==> src/rtl/adder_fu_ctrl_if.sv <==
// adder_fu_ctrl_if: FU issue/acknowledge bus plus the result-delivery handshake of the adder sequencer.
// Latency: none, signals only.
// Backpressure: out_valid/out_ready toward the neighbour port; fu_on_off/fu_ack toward the adder FU.
interface adder_fu_ctrl_if #(
  parameter int WIDTH = 16
);
  logic [15:0]        fu_config;
  logic               fu_on_off;
  logic               fu_ack;
  logic [4*WIDTH-1:0] fu_outputs;
  logic [4*WIDTH-1:0] out_data;
  logic [1:0]         out_dest;
  logic               out_valid;
  logic               out_ready;

  // Sequencer side: drives the FU and the result port.
  modport master (
    output fu_config, fu_on_off, out_data, out_dest, out_valid,
    input  fu_ack, fu_outputs, out_ready
  );

  // FU / neighbour side.
  modport slave (
    input  fu_config, fu_on_off, out_data, out_dest, out_valid,
    output fu_ack, fu_outputs, out_ready
  );
endinterface

==> src/rtl/adder_fu_ctrl.sv <==
// adder_fu_ctrl: runs a local program of adder ops on the 4-lane FU and forwards each result to a neighbour.
// Latency: start -> fu_on_off after 3 cycles; fu_ack -> out_valid next cycle; next fetch the cycle after handshake.
// Backpressure: result held on out_data/out_dest with out_valid until out_ready; ADDER_CTRL_TIMEOUT_EN bounds the fu_ack wait.
module adder_fu_ctrl #(
  parameter int WIDTH   = 16,
  parameter int DEPTH   = 8,
  parameter int TIMEOUT = 15
) (
  input  logic                     clk,
  input  logic                     reset,
  input  logic                     cfg_we,
  input  logic [$clog2(DEPTH)-1:0] cfg_addr,
  input  logic [7:0]               cfg_wdata,
  input  logic                     start,
  output logic                     busy,
  output logic                     done,
  output logic                     err,
  adder_fu_ctrl_if.master          bus
);
  localparam int AW = $clog2(DEPTH);

  typedef enum logic [2:0] {
    S_IDLE, S_FETCH, S_ISSUE, S_WAIT, S_SEND, S_ERR
  } state_t;

  state_t             state_q, state_nxt;
  logic [AW-1:0]      pc_q, pc_nxt;
  logic [1:0]         mode_q, mode_nxt;
  logic [1:0]         dest_q, dest_nxt;
  logic               last_q, last_nxt;
  logic [1:0]         fu_mode_q, fu_mode_nxt;
  logic               fu_on_q, fu_on_nxt;
  logic [4*WIDTH-1:0] data_q, data_nxt;
  logic [1:0]         odest_q, odest_nxt;
  logic               valid_q, valid_nxt;
  logic               busy_q, busy_nxt;
  logic               done_q, done_nxt;
  logic               err_q, err_nxt;
  logic [4:0]         entry;

  // Program entries keep only mode/dest/last; the reserved bits are dropped on write.
  logic [4:0]         prog_mem [DEPTH];
  logic               unused_cfg_bits;
  assign unused_cfg_bits = ^cfg_wdata[7:5];

`ifdef ADDER_CTRL_TIMEOUT_EN
  localparam int CW = $clog2(TIMEOUT + 1);
  logic [CW-1:0]      cnt_q, cnt_nxt;
`else
  localparam int unused_timeout = TIMEOUT;
`endif

  // Program store: writable only while no program is running, survives reset.
  always_ff @(posedge clk) begin
    if (cfg_we && (state_q == S_IDLE || state_q == S_ERR))
      prog_mem[cfg_addr] <= cfg_wdata[4:0];
  end

  // Next-state and next-output logic; every output is registered from these values.
  always_comb begin
    state_nxt   = state_q;
    pc_nxt      = pc_q;
    mode_nxt    = mode_q;
    dest_nxt    = dest_q;
    last_nxt    = last_q;
    fu_mode_nxt = fu_mode_q;
    fu_on_nxt   = fu_on_q;
    data_nxt    = data_q;
    odest_nxt   = odest_q;
    valid_nxt   = valid_q;
    done_nxt    = 1'b0;
    err_nxt     = err_q;
    entry       = prog_mem[pc_q];
`ifdef ADDER_CTRL_TIMEOUT_EN
    cnt_nxt     = cnt_q;
`endif
    case (state_q)
      S_IDLE: begin
        if (start) begin
          state_nxt = S_FETCH;
          pc_nxt    = '0;
        end
      end
      S_FETCH: begin
        mode_nxt = entry[1:0];
        dest_nxt = entry[3:2];
        last_nxt = entry[4];
        if (entry[1:0] == 2'd2) begin
          state_nxt = S_ERR;
          err_nxt   = 1'b1;
          fu_on_nxt = 1'b0;
          valid_nxt = 1'b0;
        end else begin
          state_nxt = S_ISSUE;
        end
      end
      S_ISSUE: begin
        fu_mode_nxt = mode_q;
        fu_on_nxt   = 1'b1;
        state_nxt   = S_WAIT;
`ifdef ADDER_CTRL_TIMEOUT_EN
        cnt_nxt     = '0;
`endif
      end
      S_WAIT: begin
        // An ack in the same cycle as the timeout still wins.
        if (bus.fu_ack) begin
          data_nxt  = bus.fu_outputs;
          odest_nxt = dest_q;
          fu_on_nxt = 1'b0;
          valid_nxt = 1'b1;
          state_nxt = S_SEND;
        end
`ifdef ADDER_CTRL_TIMEOUT_EN
        else if (cnt_q == CW'(TIMEOUT - 1)) begin
          fu_on_nxt = 1'b0;
          err_nxt   = 1'b1;
          state_nxt = S_ERR;
        end else begin
          cnt_nxt = cnt_q + CW'(1);
        end
`endif
      end
      S_SEND: begin
        if (bus.out_ready) begin
          valid_nxt = 1'b0;
          // The program ends at the final entry even without a last flag; pc never wraps.
          if (last_q || pc_q == AW'(DEPTH - 1)) begin
            done_nxt  = 1'b1;
            state_nxt = S_IDLE;
          end else begin
            pc_nxt    = pc_q + AW'(1);
            state_nxt = S_FETCH;
          end
        end
      end
      S_ERR: begin
        if (start) begin
          err_nxt   = 1'b0;
          pc_nxt    = '0;
          state_nxt = S_FETCH;
        end
      end
      default: state_nxt = S_IDLE;
    endcase
    busy_nxt = (state_nxt != S_IDLE) && (state_nxt != S_ERR);
  end

  // State and output registers, cleared asynchronously by reset.
  always_ff @(posedge clk or negedge reset) begin
    if (!reset) begin
      state_q   <= S_IDLE;
      pc_q      <= '0;
      mode_q    <= '0;
      dest_q    <= '0;
      last_q    <= 1'b0;
      fu_mode_q <= '0;
      fu_on_q   <= 1'b0;
      data_q    <= '0;
      odest_q   <= '0;
      valid_q   <= 1'b0;
      busy_q    <= 1'b0;
      done_q    <= 1'b0;
      err_q     <= 1'b0;
`ifdef ADDER_CTRL_TIMEOUT_EN
      cnt_q     <= '0;
`endif
    end else begin
      state_q   <= state_nxt;
      pc_q      <= pc_nxt;
      mode_q    <= mode_nxt;
      dest_q    <= dest_nxt;
      last_q    <= last_nxt;
      fu_mode_q <= fu_mode_nxt;
      fu_on_q   <= fu_on_nxt;
      data_q    <= data_nxt;
      odest_q   <= odest_nxt;
      valid_q   <= valid_nxt;
      busy_q    <= busy_nxt;
      done_q    <= done_nxt;
      err_q     <= err_nxt;
`ifdef ADDER_CTRL_TIMEOUT_EN
      cnt_q     <= cnt_nxt;
`endif
    end
  end

  assign busy          = busy_q;
  assign done          = done_q;
  assign err           = err_q;
  assign bus.fu_config = {14'b0, fu_mode_q};
  assign bus.fu_on_off = fu_on_q;
  assign bus.out_data  = data_q;
  assign bus.out_dest  = odest_q;
  assign bus.out_valid = valid_q;
endmodule

==> src/flat_wrapper.sv <==
// flat-port wrapper written by rule: the top's interface ports become plain ports
module adder_fu_ctrl_flat 
#(
  parameter int WIDTH   = 16,
  parameter int DEPTH   = 8,
  parameter int TIMEOUT = 15
)
  (clk, reset, cfg_we, cfg_addr, cfg_wdata, start, busy, done, err, bus_fu_config, bus_fu_on_off, bus_out_data, bus_out_dest, bus_out_valid, bus_fu_ack, bus_fu_outputs, bus_out_ready);
  adder_fu_ctrl_if #(.WIDTH(WIDTH)) bus_i ();
  input  logic clk;
  input  logic reset;
  input  logic cfg_we;
  input  logic [$clog2(DEPTH)-1:0] cfg_addr;
  input  logic [7:0] cfg_wdata;
  input  logic start;
  output logic busy;
  output logic done;
  output logic err;
  output wire logic [$bits(bus_i.fu_config)-1:0] bus_fu_config;
  output wire logic [$bits(bus_i.fu_on_off)-1:0] bus_fu_on_off;
  output wire logic [$bits(bus_i.out_data)-1:0] bus_out_data;
  output wire logic [$bits(bus_i.out_dest)-1:0] bus_out_dest;
  output wire logic [$bits(bus_i.out_valid)-1:0] bus_out_valid;
  input wire logic [$bits(bus_i.fu_ack)-1:0] bus_fu_ack;
  input wire logic [$bits(bus_i.fu_outputs)-1:0] bus_fu_outputs;
  input wire logic [$bits(bus_i.out_ready)-1:0] bus_out_ready;
  assign bus_fu_config = bus_i.fu_config;
  assign bus_fu_on_off = bus_i.fu_on_off;
  assign bus_out_data = bus_i.out_data;
  assign bus_out_dest = bus_i.out_dest;
  assign bus_out_valid = bus_i.out_valid;
  assign bus_i.fu_ack = bus_fu_ack;
  assign bus_i.fu_outputs = bus_fu_outputs;
  assign bus_i.out_ready = bus_out_ready;
  adder_fu_ctrl #(.WIDTH(WIDTH), .DEPTH(DEPTH), .TIMEOUT(TIMEOUT)) u_core (.clk(clk), .reset(reset), .cfg_we(cfg_we), .cfg_addr(cfg_addr), .cfg_wdata(cfg_wdata), .start(start), .busy(busy), .done(done), .err(err), .bus(bus_i));
endmodule
==> config.mk <==
export PLATFORM = ihp-sg13g2
export DESIGN_NAME = adder_fu_ctrl_flat
export DESIGN_NICKNAME = d
export VERILOG_FILES = /design/src/rtl/adder_fu_ctrl_if.sv /design/src/rtl/adder_fu_ctrl.sv /design/src/flat_wrapper.sv
export SDC_FILE = /design/constraint.sdc
export NUM_CORES = 1
export LEC_CHECK = 0
export BUFFER_PORTS_ARGS = -buffer_cell sg13g2_buf_2
export CORE_UTILIZATION = 45
export DETAILED_ROUTE_END_ITERATION = 12
export PLACE_DENSITY = 0.78
export SETUP_SLACK_MARGIN = 0.05
export SYNTH_ARGS = -nofsm -noshare
export SYNTH_HDL_FRONTEND = slang
export SYNTH_SLANG_ARGS = --single-unit
==> constraint.sdc <==
create_clock -name clk -period 1.2 [get_ports clk]
set_clock_uncertainty 0.1 [all_clocks]
set_input_delay 0.24 -clock clk [delete_from_list [all_inputs] [get_ports clk]]
set_output_delay 0.24 -clock clk [all_outputs]
set_load 0.005 [all_outputs]
# Word-level counts from Yosys, hierarchy flattened
# Memories as Yosys holds them, arrays and structs flattened.
# Cells that the tools add are included.
[totals]
register_bits = 84
latchBits = 0
ramBits = 40
romBits = 0
output_inout_bits = 87
wordCells = 69
n_memories = 1
[classes]
add_sub_neg = 1
mul = 0
div_mod_pow = 0
magnitude_cmp = 0
eq_ne = 14
n_shift = 0
mux = 24
n_bitwise = 0
reduce_logical = 16
[memory_table]
columns = ["name", "depth", "width", "read_ports", "rd_clocked_by_memory_dff", "wr", "line_no", "text"]
rows = [
  ["u_core.prog_mem", 8, 5, 1, 0, 1, "adder_fu_ctrl.sv:42", "logic [4:0] prog_mem [DEPTH];"],
]
[op_table]
columns = ["op", "n"]
rows = [
  ["$mux 3", 7],
  ["$pmux 3 s5", 1],
  ["$mux 1", 12],
  ["$eq 3x3->1 const B", 3],
  ["$reduce_bool 3->1", 3],
  ["$ne 2x2->1 const B", 4],
  ["$reduce_and 4->1", 2],
  ["$eq 3x2->1 const B", 2],
  ["$pmux 1 s3", 2],
  ["$pmux 3 s2", 1],
  ["$reduce_and 3->1", 2],
  ["$ne 2x1->1 const B", 2],
  ["$reduce_bool 2->1", 2],
  ["$add 3x1->3 const B", 1],
  ["$eq 3x1->1 const B", 1],
  ["$logic_not 3->1", 1],
  ["$ne 3x3->1 const B", 1],
  ["$eq 2x2->1 const B", 1],
  ["$logic_and 1x1->1", 2],
  ["$logic_or 1x1->1", 2],
  ["$pmux 1 s2", 1],
  ["$reduce_and 2->1", 1],
  ["$reduce_or 2->1", 1],
]

# Longest topological paths before layout
# Gate-level depths: netlist of the first run.
[depth]
depth_word = 7
ltp_mapped = 8
ltp_nobuf = 5

# Worst setup path after synthesis of the first run
# Ideal clock, no wire load.
[synth_timing]
path_type = "register -> register"
from = "register u_core.state_q[2]"
to = "memory u_core.prog_mem[6][0]"
setup_time_ns = 0.122
t_arrival_ns = 0.968
path_slack_ns = 0.010
stages_incl_launch_ff = 7
path_buffers = 1
path_cell_list = "dfrbpq_1 > buf_16 > xor2_1 > nor3_2 > nand2b_2 > nor3_2 > mux2_1"
[synth_via]
elab_chain_len = 5
[synth_lines]
columns = ["item", "line_no", "text"]
rows = [
  ["start: declaration", "adder_fu_ctrl.sv:26", "state_t state_q, state_nxt;"],
  ["start signal: assignment", "adder_fu_ctrl.sv:169", "state_q <= state_nxt;"],
  ["$eq 3x3->1 or $logic_not 3->1 (tied branches)", "adder_fu_ctrl.sv:55", "if (cfg_we && (state_q == S_IDLE || state_q == S_ERR))"],
  ["$logic_or 1x1->1 (*)", "adder_fu_ctrl.sv:55", ""],
  ["$logic_and 1x1->1 (*)", "adder_fu_ctrl.sv:55", ""],
  ["$mux 1 (*)", "adder_fu_ctrl.sv:55", ""],
  ["$mux 1 (implied by the code) (*)", "adder_fu_ctrl.sv:56", "prog_mem[cfg_addr] <= cfg_wdata[4:0];"],
  ["end: declaration", "adder_fu_ctrl.sv:42", ""],
]
# Every way passes the cells marked *; elsewhere a longest branch is shown, timed or not.

# Worst setup path in the final report of the first run
[layout_timing]
from = "register u_core.state_q[2]"
to = "memory u_core.prog_mem[1][4]"
# The elaborated chain is that of the path after synthesis.

==> impl_metrics.env, run 1 <==
export IMPL_fin_crit_sh_pct=102
export IMPL_area_growth_pct=49.4
export IMPL_dr_pass1_iters=4
export IMPL_cts_max_level=5
export IMPL_drv_fanout=1
export IMPL_die_x_um=182
export IMPL_timing_final_crit_period_ps=1230
export IMPL_peakVddDrop_mv=19.5
export IMPL_grt_pass1_wl_mm=34.0
export IMPL_ys_warn_count=1
export IMPL_path_clk_slew_ps=20
export IMPL_r2r_cells=6
export IMPL_rows=38
export IMPL_start_util_pct=46.3
export IMPL_synth_distinct_cells=30
export IMPL_min_path_type="primary input to flop"
export IMPL_cp_max_fo=4
export IMPL_synthTopCellsByArea="dfrbpq_1, mux2_1, mux4_1, buf_8, buf_1"
export IMPL_cts_tree="built"
export IMPL_slew_viol_final=0
export IMPL_leakagePower_nw=569
export IMPL_ys_ff_latch=124
export IMPL_antenna_found_initial=0
export IMPL_place_gp_congestion=0.521
export IMPL_setup_worst_path_start="u_core.state_q[2]"
export IMPL_port_buffers=150
export IMPL_slew_headroom_pct=90.6
export IMPL_fmax_mhz=815
export IMPL_slowest_delay_ps=180
export IMPL_status="finished with violations"
export IMPL_violations="max-fanout violations, negative setup slack"
export IMPL_rr_endpoint="u_core.prog_mem[1][4]"
export IMPL_ios=168
export IMPL_instances_no_fill=723
export IMPL_antenna_left=0
export IMPL_worstSetupEndpointType="flop"
export IMPL_syn_area_um2=9770
export IMPL_clkSinkCount=124
export IMPL_power_density_nw_per_um2=1300
export IMPL_insertedDiodeCount=0
export IMPL_post_dp_hpwl_mm=15.1
export IMPL_syn_avg_cell_area_um2=26.8
export IMPL_rrSetupSlack_ps=-30
export IMPL_final_net_count=801
export IMPL_netlist_area_leader_share_pct=62.2
export IMPL_drt_initial_drc_count=238
export IMPL_clk_latency_ps=360
export IMPL_rsz0062_at_grt="true"
export IMPL_die_y_um=182
export IMPL_grt_pass1_vias=4391
export IMPL_cpMaxStageDelayCell="dfrbpq_2"
export IMPL_start_kind="flop"
export IMPL_drive_gt1_share_pct=35.5
export IMPL_route_detailed_drc=0
export IMPL_timing_rr_start="u_core.state_q[2]"
export IMPL_core_area_um2=21100
export IMPL_grt_usage_pct=9.18
export IMPL_placedInstanceArea_um2=11800
export IMPL_cap_violations=0
export IMPL_syn_inst=365
export IMPL_synth_seq_area_share_pct=62.2
export IMPL_endpoint="u_core.prog_mem[1][4]"
export IMPL_dp_cells=597
export IMPL_yosysTopAreaCell="dfrbpq_1"
export IMPL_finalHoldViolations=0
export IMPL_wirelength_mm=22.7
export IMPL_finalPower_mw=18.9
export IMPL_final_area_um2=14600
export IMPL_finalWorstSetupSlack_ps=-27.2
export IMPL_cp_required_ps=1340
export IMPL_cp_arrival_ps=1370
export IMPL_final_common_cell="buf_2"
export IMPL_overflow=0
export IMPL_crit_chain="xor2_1, nor3_2, and2_2, nand3_1, buf_4, mux2_1"
export IMPL_tightestPinTransition_ps=234
export IMPL_root_buffer="buf_8"
export IMPL_setup_viol=18
export IMPL_grt_max_degree=17
export IMPL_layout_common_cells="buf_2, dfrbpq_1, mux2_1"
export IMPL_vias=4032
export IMPL_wl_per_cell_um=31.4
export IMPL_die_area_um2=33200
export IMPL_well_tap_count=0
export IMPL_cts_made_buffers=49
export IMPL_worstSetupPathType="flop to flop"
export IMPL_viasPerCell=5.58
export IMPL_clock_path_buffers=3
==> metal layers <==
metal,vias up,routed length (µm),global-route usage [%]
Metal1,2064,-,-
Metal2,1913,12400,23.6
Metal3,55,9870,14.0
Metal4,0,432,0.216
Metal5,-,0,0
==> worst min-delay path by stage <==
stage / from / endpoint / slack (ps) / cells after the start
final: cfg_wdata[4] / u_core.prog_mem[0][4] / 40 / 2
after global routing: cfg_wdata[0] / u_core.prog_mem[3][0] / 30 / 2
after CTS: cfg_wdata[3] / u_core.prog_mem[4][3] / 20 / 2
after detailed placement: u_core.dest_q[1] / u_core.dest_q[1] / 200 / 2
after global placement: u_core.dest_q[1] / u_core.dest_q[1] / 190 / 2
after floorplan: u_core.dest_q[0] / u_core.dest_q[0] / 180 / 2
==> cell families (layout without fill, tap and decap cells) <==
| kind of cell | Yosys count | count (layout) | share of synthesized area [%] |
|---|---|---|---|
| AO/OA/AOI/OAI | 19 | 19 | 1.88 |
| XOR/XNOR | 1 | 1 | 0.149 |
| buffers and inverters | 40 | 346 | 5.04 |
| flip-flops | 124 | 124 | 62.2 |
| multiplexers | 123 | 123 | 24.9 |
| other | 2 | 54 | 0.149 |
| AND/OR/NAND/NOR | 56 | 56 | 5.69 |
==> stage by stage <==
step           util, %  setup slack [ps]  TNS, ps  hold slack (ps)
2_1_floorplan        -              23.8        0              181
3_3_place_gp      56.1             -30.0     -769              194
3_5_place_dp      56.1             -52.4    -1580              202
4_1_cts           68.9             -12.8    -69.2             15.5
5_1_grt           69.1              -113    -4050             26.3
6_report          69.1             -27.2     -194             35.9
==> flip-flops by register name, indices dropped and copies added, names as in the netlist <==
name                  flops
u_core.bus.out_valid      1
u_core.bus.fu_on_off      1
u_core.bus.out_dest       2
u_core.done               1
u_core.fu_mode_q          2
u_core.last_q             1
u_core.busy               1
u_core.prog_mem          40
u_core.pc_q               3
u_core.mode_q             2
u_core.state_q            3
u_core.err                1
u_core.bus.out_data      64
u_core.dest_q             2
==> critical path: cells and delay by family (launching register included) <==
| kind | cells | cell delay [ps] |
|---|---|---|
| xor+xnor | 1 | 120 |
| simple gates | 3 | 450 |
| flops | 1 | 180 |
| buf+inv | 1 | 120 |
| mux | 1 | 130 |
==> layout make-up <==
type                       count  area, µm²
clock buffer                  50       1510
clock inverter                 4       21.8
fill                         844       6510
inverter                       6       32.7
multi-input combinational    199       3220
sequential                   124       6080
tie                           54        392
timing repair buffer         286       3330
==> power by group <==
part / switching [mW] / internal [mW] / total (mW)
registers: 0.757 / 8.38 / 9.13
clock network: 1.58 / 3.96 / 5.54
logic: 1.60 / 2.66 / 4.26
total: 3.93 / 15.0 / 18.9
==> timing repair <==
action	in CTS	in global routing
resized for setup	14	9
setup endpoints to repair	103	111
pin swaps	4	7
setup buffers	4	4
endpoints found under the hold margin	65	0
hold buffers	65	0
==> synth_stat cells (all sizes together) <==
library cell / number
dfrbpq: 124
mux2: 113
buf: 34
nor2b: 13
nand3: 11
a21oi: 10
mux4: 10
nor2: 8
inv: 6
nand2b: 6
nor3: 6
o21ai: 6
and2: 4
a21o: 3
nand2: 2
nand3b: 2
and3: 1
nor4: 1
or2: 1
or3: 1
tiehi: 1
tielo: 1
xor2: 1
(Power assumes the default switching activity.)
==> run 2, diff against run 1 <==
Settings changed: CORE_ASPECT_RATIO set to 0.7, RECOVER_POWER set to 100.
==> impl_metrics.env, run 2 (same netlist as run 1, synthesis figures left out) <==
export IMPL_cp_max_fo=7
export IMPL_slew_viol_final=0
export IMPL_final_core_util_pct=68.8
export IMPL_port_buffers=150
export IMPL_root_buffer="buf_8"
export IMPL_violations="max-fanout violations, negative setup slack"
export IMPL_clock_path_buffers=3
export IMPL_leakagePower_nw=565
export IMPL_cts_tree="built"
export IMPL_path_clk_slew_ps=20
export IMPL_cts_made_buffers=49
export IMPL_intPower_mw=14.9
export IMPL_final_area_um2=14600
export IMPL_dp_cells=600
export IMPL_cts_max_level=5
export IMPL_timing_final_crit_period_ps=1260
export IMPL_grt_max_degree=17
export IMPL_placedInstanceArea_um2=11800
export IMPL_vias=4017
export IMPL_wirelength_mm=22.3
export IMPL_dr_pass1_iters=4
export IMPL_drt_initial_drc_count=140
export IMPL_clkPwrFrac_pct=29.7
export IMPL_die_y_um=158
export IMPL_cap_violations=0
export IMPL_start_kind="flop"
export IMPL_layout_common_cells="dfrbpq_1, buf_1, mux2_1"
export IMPL_cp_arrival_ps=1400
export IMPL_route_detailed_drc=0
export IMPL_finalPower_mw=18.7
export IMPL_antenna_found_initial=0
export IMPL_clkSinkCount=124
export IMPL_slew_headroom_pct=90.9
export IMPL_drv_fanout=1
export IMPL_final_net_count=813
export IMPL_pwr_share_seq_pct=48.7
export IMPL_area_growth_pct=49.8
export IMPL_fmax_mhz=793
export IMPL_drive_gt1_share_pct=25.7
export IMPL_place_gp_congestion=0.587
export IMPL_peakVddDrop_mv=12.3
export IMPL_instances_no_fill=736
export IMPL_rsz0062_at_grt="true"
export IMPL_fin_crit_sh_pct=105
export IMPL_largest_register_ffs=64
export IMPL_start_util_pct=46.0
export IMPL_die_area_um2=33400
export IMPL_insertedDiodeCount=0
export IMPL_ios=168
export IMPL_grt_pass1_wl_mm=32.5
export IMPL_worstSetupPathType="flop to flop"
export IMPL_fin_tns_setup_ps=-2050
export IMPL_overflow=0
export IMPL_p_sw_mw=3.87
export IMPL_finalWorstSetupSlack_ps=-60.4
export IMPL_die_x_um=211
export IMPL_finalHoldViolations=0
export IMPL_antenna_left=0
export IMPL_wl_per_cell_um=30.4
export IMPL_core_area_um2=21300
export IMPL_worstSetupEndpointType="flop"
export IMPL_cp_required_ps=1340
export IMPL_tightestPinTransition_ps=229
export IMPL_post_dp_hpwl_mm=15.2
export IMPL_swShare_pct=20.7
export IMPL_min_path_type="primary input to flop"
export IMPL_grt_pass1_vias=4431
export IMPL_clk_latency_ps=370
export IMPL_rows=32
export IMPL_pwr_share_comb_pct=21.6
export IMPL_status="finished with violations"
export IMPL_setup_viol=70
export IMPL_power_density_nw_per_um2=1280
export IMPL_well_tap_count=0
export IMPL_viasPerCell=5.46
export IMPL_grt_usage_pct=8.79
export IMPL_hold_slack_ps=26.0
export IMPL_pre_cts_slack_ps=-260
export IMPL_final_common_cell="dfrbpq_1"
## run 2: cell types whose count changed in the layout (fill, tap and decap cells not counted), sizes merged
| cell | delta |
|---|---|
| buf | +11 |
| dlygate4sd3 | +2 |
## run 2: path summary, 6_finish.rpt
kind	slack (ps)	to	from	depth (start not counted)
worst min-delay path	30	u_core.prog_mem[7][1]	cfg_wdata[1]	2
worst min register to register	210	u_core.bus.out_valid	u_core.bus.out_valid	2
worst max-delay path	-60	u_core.bus.out_data[2]	u_core.state_q[0]	7
max in group asynchronous	380	u_core.bus.out_data[18]	reset	3
worst max register to register	-60	u_core.bus.out_data[2]	u_core.state_q[0]	7
min in group asynchronous	250	u_core.bus.out_data[38]	reset	2
## run 2: cell type report
type | instances | area [µm²]
clock buffers | 51 | 1520
clock inverters | 4 | 21.8
fillers | 915 | 6620
inverters | 6 | 32.7
multi-input cells | 199 | 3260
flip-flops and latches | 124 | 6080
tie cells | 54 | 392
repair buffers | 298 | 3320
## run 2: critical path, cell delays in order (launching register included)
cell and delay (ps):
dfrbpq_2 190, buf_4 110, nor2b_2 110, and3_1 180, buf_8 110, buf_2 90
buf_8 80, mux2_1 160
## run 2: layer usage
metal | vias up | wire [µm] | track usage (%)
Metal1 | 2084 | - | -
Metal2 | 1870 | 12700 | 22.7
Metal3 | 63 | 9210 | 13.5
Metal4 | 0 | 458 | 0.236
Metal5 | - | 0 | 0
## run 2: power by group through the flow
stage                     registers, mW  clock network (mW)  logic (mW)
after floorplan                    8.94                   0        2.34
after global placement             9.06                   0        3.79
after detailed placement           9.12                   0        3.87
after CTS                          9.13                5.57        4.15
after global routing               9.29                5.83        4.42
final                              9.12                5.55        4.05
## run 2: what timing repair did
action / 4_1_cts / 5_1_grt
pin swaps: 6 / 7
hold buffers: 64 / 3
setup buffers: 7 / 10
hold endpoints to repair: 64 / 14
cloned: 0 / 0
resized for setup: 24 / 23
setup endpoints to repair: 119 / 115
